[src/rtl/sr_chain_pkg.sv]
// Shared types and sizing helpers for the shift-register chain controller.
package sr_chain_pkg;

  localparam int WORD_W = 16;

  typedef enum logic [2:0] {
    IDLE,
    SETUP,
    SHIFT_HI,
    SHIFT_LO,
    LOAD,
    FINISH
  } sr_state_t;

  function automatic int calc_nwords(input int width);
    return (width + WORD_W - 1) / WORD_W;
  endfunction

  // A zero-width word field is legal: with a single word the address is just the channel.
  function automatic int calc_wa_w(input int nwords);
    return $clog2(nwords);
  endfunction

  function automatic int calc_ca_w(input int nch);
    return (nch > 1) ? $clog2(nch) : 1;
  endfunction

endpackage

[src/rtl/sr_tick_gen.sv]
// Divided-rate tick source: tick fires once every 2**div cycles, restarting on load.
module sr_tick_gen #(
  parameter int DIV_WIDTH = 6
) (
  input  logic                 clk_in,
  input  logic                 rst_n,
  input  logic                 load,
  input  logic [DIV_WIDTH-1:0] div,
  output logic                 tick
);

  localparam int CNT_W = 2 ** DIV_WIDTH;

  logic [DIV_WIDTH-1:0] div_q;
  logic [CNT_W-1:0]     cnt;

  function automatic logic [CNT_W-1:0] reload_val(input logic [DIV_WIDTH-1:0] d);
    return (CNT_W'(1) << d) - CNT_W'(1);
  endfunction

  // div is captured only on load so mid-operation changes cannot disturb the shift timing.
  always_ff @(posedge clk_in or negedge rst_n) begin
    if (!rst_n) begin
      div_q <= '0;
      cnt   <= '0;
    end else if (load) begin
      div_q <= div;
      cnt   <= reload_val(div);
    end else if (cnt == '0) begin
      cnt   <= reload_val(div_q);
    end else begin
      cnt   <= cnt - CNT_W'(1);
    end
  end

  assign tick = (cnt == '0);

endmodule

[src/rtl/sr_multi_chain_ctrl.sv]
// Programs NCH configuration chains in parallel over a divided clk_sr and
// captures the returning contents for readback and shadow comparison.
module sr_multi_chain_ctrl
  import sr_chain_pkg::*;
#(
  parameter int NCH             = 4,
  parameter int WIDTH           = 170,
  parameter int DIV_WIDTH       = 6,
  parameter int SHIFT_DIRECTION = 1,
  localparam int NWORDS = calc_nwords(WIDTH),
  localparam int WA_W   = calc_wa_w(NWORDS),
  localparam int CA_W   = calc_ca_w(NCH),
  localparam int AW     = CA_W + WA_W
) (
  input  logic                 clk_in,
  input  logic                 rst_n,
  input  logic                 start,
  input  logic [DIV_WIDTH-1:0] div,
  input  logic                 wr_en,
  input  logic [AW-1:0]        wr_addr,
  input  logic [15:0]          din,
  input  logic                 rd_en,
  input  logic [AW-1:0]        rd_addr,
  output logic [15:0]          dout,
  input  logic [NCH-1:0]       data_in,
  output logic                 clk_sr,
  output logic [NCH-1:0]       data_out,
  output logic                 load_sr,
  output logic                 busy,
  output logic                 done,
  output logic [NCH-1:0]       mismatch,
  output logic                 shadow_valid,
  output logic                 wr_err
);

  localparam int PADW = NWORDS * WORD_W;
  localparam int BC_W = $clog2(WIDTH + 1);
  localparam int IX_W = $clog2(PADW);
  localparam logic [AW-1:0] WORD_MASK = AW'((1 << WA_W) - 1);

  // Images are padded to whole words; pad bits are never written and stay 0.
  logic [PADW-1:0] tx_img     [NCH];
  logic [PADW-1:0] rx_img     [NCH];
  logic [PADW-1:0] shadow_img [NCH];

  sr_state_t       state;
  logic [BC_W-1:0] bit_cnt;
  logic            load_half;
  logic            tick;
  logic            start_ok;
  logic [AW-1:0]   wr_ch, wr_wd, rd_ch, rd_wd;

  assign start_ok = (state == IDLE) && start && !busy;
  assign wr_ch    = wr_addr >> WA_W;
  assign wr_wd    = wr_addr & WORD_MASK;
  assign rd_ch    = rd_addr >> WA_W;
  assign rd_wd    = rd_addr & WORD_MASK;

  sr_tick_gen #(.DIV_WIDTH(DIV_WIDTH)) u_tick (
    .clk_in (clk_in),
    .rst_n  (rst_n),
    .load   (start_ok),
    .div    (div),
    .tick   (tick)
  );

  // Image position of the n-th bit on the wire.
  function automatic logic [IX_W-1:0] bit_pos(input logic [BC_W-1:0] n);
    if (SHIFT_DIRECTION != 0) return IX_W'(WIDTH - 1 - int'(n));
    return IX_W'(n);
  endfunction

  function automatic logic [WORD_W-1:0] word_mask(input int k);
    logic [WORD_W-1:0] m;
    m = '0;
    for (int b = 0; b < WORD_W; b++) m[b] = (k * WORD_W + b) < WIDTH;
    return m;
  endfunction

  always_ff @(posedge clk_in or negedge rst_n) begin
    if (!rst_n) begin
      for (int c = 0; c < NCH; c++) tx_img[c] <= '0;
      wr_err <= 1'b0;
    end else begin
      if (wr_en && busy) wr_err <= 1'b1;
      else if (start_ok) wr_err <= 1'b0;
      if (wr_en && !busy) begin
        for (int c = 0; c < NCH; c++)
          for (int k = 0; k < NWORDS; k++)
            if (wr_ch == AW'(c) && wr_wd == AW'(k))
              tx_img[c][k*WORD_W +: WORD_W] <= din & word_mask(k);
      end
    end
  end

  always_ff @(posedge clk_in or negedge rst_n) begin
    if (!rst_n) begin
      dout <= '0;
    end else if (rd_en) begin
      dout <= '0;
      for (int c = 0; c < NCH; c++)
        for (int k = 0; k < NWORDS; k++)
          if (rd_ch == AW'(c) && rd_wd == AW'(k))
            dout <= rx_img[c][k*WORD_W +: WORD_W];
    end
  end

  always_ff @(posedge clk_in or negedge rst_n) begin
    if (!rst_n) begin
      state        <= IDLE;
      bit_cnt      <= '0;
      load_half    <= 1'b0;
      clk_sr       <= 1'b0;
      load_sr      <= 1'b0;
      data_out     <= '0;
      busy         <= 1'b0;
      done         <= 1'b0;
      mismatch     <= '0;
      shadow_valid <= 1'b0;
      for (int c = 0; c < NCH; c++) begin
        rx_img[c]     <= '0;
        shadow_img[c] <= '0;
      end
    end else begin
      done <= 1'b0;
      case (state)
        IDLE: begin
          if (start_ok) begin
            state   <= SETUP;
            busy    <= 1'b1;
            clk_sr  <= 1'b0;
            bit_cnt <= '0;
            for (int c = 0; c < NCH; c++) data_out[c] <= tx_img[c][bit_pos('0)];
          end
        end
        SETUP: begin
          if (tick) begin
            state  <= SHIFT_HI;
            clk_sr <= 1'b1;
          end
        end
        SHIFT_HI: begin
          // Falling edge: capture the returned bit and present the next one.
          if (tick) begin
            state   <= SHIFT_LO;
            clk_sr  <= 1'b0;
            bit_cnt <= bit_cnt + 1'b1;
            for (int c = 0; c < NCH; c++) rx_img[c][bit_pos(bit_cnt)] <= data_in[c];
            if (int'(bit_cnt) + 1 < WIDTH)
              for (int c = 0; c < NCH; c++)
                data_out[c] <= tx_img[c][bit_pos(bit_cnt + 1'b1)];
          end
        end
        SHIFT_LO: begin
          if (tick) begin
            if (int'(bit_cnt) < WIDTH) begin
              state  <= SHIFT_HI;
              clk_sr <= 1'b1;
            end else begin
              state     <= LOAD;
              load_sr   <= 1'b1;
              load_half <= 1'b0;
              data_out  <= '0;
            end
          end
        end
        LOAD: begin
          if (tick) begin
            if (!load_half) begin
              load_half <= 1'b1;
            end else begin
              state        <= FINISH;
              load_sr      <= 1'b0;
              busy         <= 1'b0;
              done         <= 1'b1;
              shadow_valid <= 1'b1;
              for (int c = 0; c < NCH; c++) begin
                mismatch[c]   <= shadow_valid && (rx_img[c] != shadow_img[c]);
                shadow_img[c] <= tx_img[c];
              end
            end
          end
        end
        FINISH:  state <= IDLE;
        default: state <= IDLE;
      endcase
    end
  end

endmodule

[config.mk]
export PLATFORM = asap7
export DESIGN_NAME = sr_multi_chain_ctrl
export DESIGN_NICKNAME = d
export VERILOG_FILES = /design/src/rtl/sr_chain_pkg.sv /design/src/rtl/sr_tick_gen.sv /design/src/rtl/sr_multi_chain_ctrl.sv
export SDC_FILE = /design/constraint.sdc
export NUM_CORES = 2
export LEC_CHECK = 0
export CAP_MARGIN = 20
export CORE_ASPECT_RATIO = 0.8
export CORE_UTILIZATION = 40
export CORNER = TC
export CTS_CLUSTER_SIZE = 14
export DETAILED_ROUTE_END_ITERATION = 10
export DONT_BUFFER_PORTS = 1
export PLACE_DENSITY = 0.54
export SETUP_SLACK_MARGIN = 50.0
export SYNTH_ARGS = -nofsm -noshare
export SYNTH_HDL_FRONTEND = slang
export SYNTH_SLANG_ARGS = --single-unit
[constraint.sdc]
# times in ps, capacitances in fF
create_clock -name clk_in -period 760 [get_ports clk_in]
set_input_delay 38 -clock clk_in [delete_from_list [all_inputs] [get_ports clk_in]]
set_output_delay 38 -clock clk_in [all_outputs]
set_load 2 [all_outputs]
==> flow_summary.yaml <==
detailed_routing:
  dr.pass1.iters: 6
  vias: 135600
  routed_wl_um: 73250
  drc_errors: 0
  vias_per_cell: 10.11
  drtIter0Drc: 4566
  wl_per_cell_um: 5.459
  final_antenna_net_count: 0
power:
  total_power_mw: 7.371
  p_leak_nw: 1494
  power_density_nw_per_um2: 3969
  peakVddDrop_uv: 2394
synthesis:
  synthCells: 10660
  synth_cell_types: 48
  synth_flop_cell: "DFFASRHQNx1"
  synth-xor-area-share_pct: 4.368
  yosysWarnings: 1
  synth_simple_gate_area_share_pct: 15.35
  async_flop_share_pct: 100.0
  netlist.top_cell.by_area: "DFFASRHQNx1"
  yosys-top-cells-area: "DFFASRHQNx1 50%, AOI22x1 6.1%, NAND2x1 5.9%"
  synth_fa_ha_area_share_pct: 0.01227
  yosysMostFrequentCell: "DFFASRHQNx1"
  ys_seq_elements: 2176
  seq_area_frac_synth_pct: 49.60
  synth_comb_area_leader: "compound AO/OA/AOI/OAI gates"
  synth_top_area_share_pct: 49.60
  syn_avg_cell_area_um2: 0.1561
  netlist_area_um2: 1663
  synth-compound-area-share_pct: 24.95
  ys_top_cells_by_count: "2176 x DFFASRHQNx1, 1125 x NAND2x1, 954 x AO21x1"
placed_design:
  dp_hpwl_um: 51460
  place_area_um2: 1753
  port-buffer-count: 0
  globalplace.congestion: 0.7227
timing:
  drv_slew: 0
  final.setup.tns_ps: 0
  final.period_utilization_pct: 94.93
  finalSetupViolCount: 0
  timing.fmax_ghz: 1.386
  hold_violations: 0
  tightest_slew_ps: 312.5
  max_slew_margin_pct: 2.343
  min_period_ps: 721.5
  finClkSkew_ps: 14.59
  rsz0062_at_grt: "true"
cts:
  cts_sinks: 2176
  cts_buffer_depth: 4
  clk_pin_slew_ps: 14
  clock_latency_ps: 134
  h-tree-depth: 4
  cts-buffers-inserted: 177
  tritoncts: "done"
  cts_root_buf: "BUFx16f"
worst_setup_path:
  critPathMaxStageDelay_ps: 84
  critPathTopFamily: "simple AND/OR/NAND/NOR gates"
  worstPathRequired_ps: 877
  path_max_fanout: 36
  crit_slowest_cell: "OA211x2"
  end_kind: "flop"
  crit_chain: "BUFx6f > INVx6 > BUFx12f > BUFx6f > OA211x2 > OR3x1 > AND3x1 > OR3x1 > AND3x1 > OR4x1 > AO32x1 > NAND2x1 > OA211x2 > AOI21x1"
  start_kind: "flop"
  path_class: "flop to flop"
  crit_arrival_ps: 838
  cp_num_buf_inv: 4
final_layout:
  num-fill-cells: 20060
  syn_to_final_growth_pct: 11.66
  num_antenna_cells: 0
  finalNetCount: 12810
  final_layout_size_suffix_gt1_share_pct: 23.12
  final_area_um2: 1857
min_path:
  holdCritPathClass: "primary input to flop"
floorplanning:
  dieArea_um2: 4422
  die_w_um: 74.09
  chipHeight_um: 59.68
  start_util_pct: 40.15
  pin_count: 73
  rows: 213
  core_um2: 4143
global_routing:
  grt_max_degree: 177
  track_usage_pct: 19.00
  grt.overflow.total: 0
  grt_pass1_vias: 102500
  grt_pass1_wl_um: 93010
run_status:
  status: "finished, final reports clean"
job:
  drv_cap: 0
sequential cells by signal, indices dropped and copies added, names as in the netlist, 3 cells and up:
signal        cells
dout             16
data_out          4
bit_cnt           8
u_tick.div_q      6
u_tick.cnt       64
tx_img          680
rx_img          704
shadow_img      680
state             3
mismatch          4
worst reg2reg max path, stage delays in order (launching register included):
cell	delay (ps)
DFFASRHQNx1	58
BUFx6f	32
INVx6	85
BUFx12f	78
BUFx6f	56
OA211x2	140
OR3x1	32
AND3x1	24
OR3x1	41
AND3x1	27
OR4x1	43
AO32x1	37
NAND2x1	12
OA211x2	32
AOI21x1	12
layer usage:
metal,wire [um],global-route usage (%),part of all wire [%],vias to the layer above
M6,232,0.3194,0.32,8
M1,-,-,-,39230
M2,23870,43.03,33,78930
M4,15760,14.58,22,1621
M7,9,0,0.012,-
M3,30990,33.44,42,15690
M5,2385,3.683,3.3,157
where the power goes:
part / leakage, nW / internal [mW] / switching, mW
combinational: 1020 / 0.428 / 0.472
clock: 126 / 2.28 / 1.34
sequential: 343 / 2.55 / 0.299
total: 1490 / 5.26 / 2.11
final cells by class:
type	instances	area (um2)	area share, %
clock buffer	179	76.05	4.095
clock inverter	9	1.968	0.1060
inverter	797	34.96	1.883
multi-input combinational	6879	743.4	40.03
sequential	2176	824.9	44.42
tap	641	18.69	1.006
tie	2176	95.18	5.125
timing repair buffer	562	62.01	3.339
final timing paths:
path	depth (start not counted)	from	end	slack [ps]
min	3	din[12]	tx_img[28]	8
max	14	bit_cnt[1]	data_out[1]	39
max in group asynchronous	6	rst_n	u_tick.cnt[24]	420
min in group asynchronous	4	rst_n	tx_img[608]	16
max reg2reg	14	bit_cnt[1]	data_out[1]	39
min reg2reg	1	tx_img[366]	shadow_img[366]	53
what timing repair did:
| item | CTS | global route |
|---|---|---|
| endpoints found under the hold margin | 2025 | 47 |
| pin swaps | 0 | 4 |
| gates cloned | 0 | 1 |
| setup endpoints to repair | 13 | 237 |
| setup buffers | 0 | 10 |
| hold buffers | 188 | 11 |
cells by family (layout without fill, tap and decap cells):
logic type / Yosys count / count (layout)
buf+inv: 1599 / 1547
compound gates: 3593 / 3593
flops: 2176 / 2176
simple gates: 2832 / 2832
other cells: 1 / 2176
xor+xnor: 453 / 453
fa+ha+maj: 1 / 1
through the flow:
| step | cells | utilization, % | setup WS (ps) | hold slack (ps) |
|---|---|---|---|---|
| after floorplan | 12830 | - | 146.6 | 16.84 |
| after global placement | 13000 | 42.32 | 60.54 | 47.15 |
| after detailed placement | 13000 | 42.32 | 58.98 | 47.01 |
| after CTS | 13380 | 44.58 | 47.88 | 0.6468 |
| after global routing | 13420 | 44.83 | 46.25 | 0.7361 |
| final | 13420 | 44.83 | 38.53 | 7.721 |
layout by cell type (no fill, tap or decap), types with 180 or more instances in the layout:
master       netlist  final
AND3x1           207    206
AO21x1           954    954
AOI22x1          692    692
BUFx2            712    180
BUFx24             0    182
BUFx3             76    249
DFFASRHQNx1     2176   2176
INVx1            795    794
NAND2x1         1125   1122
NOR2x1           720    720
OA211x2          438    438
OA21x2           865    865
OR3x1            227    227
TIEHIx1            1   2176
XOR2x2           394    394
(Power assumes the default switching activity.)
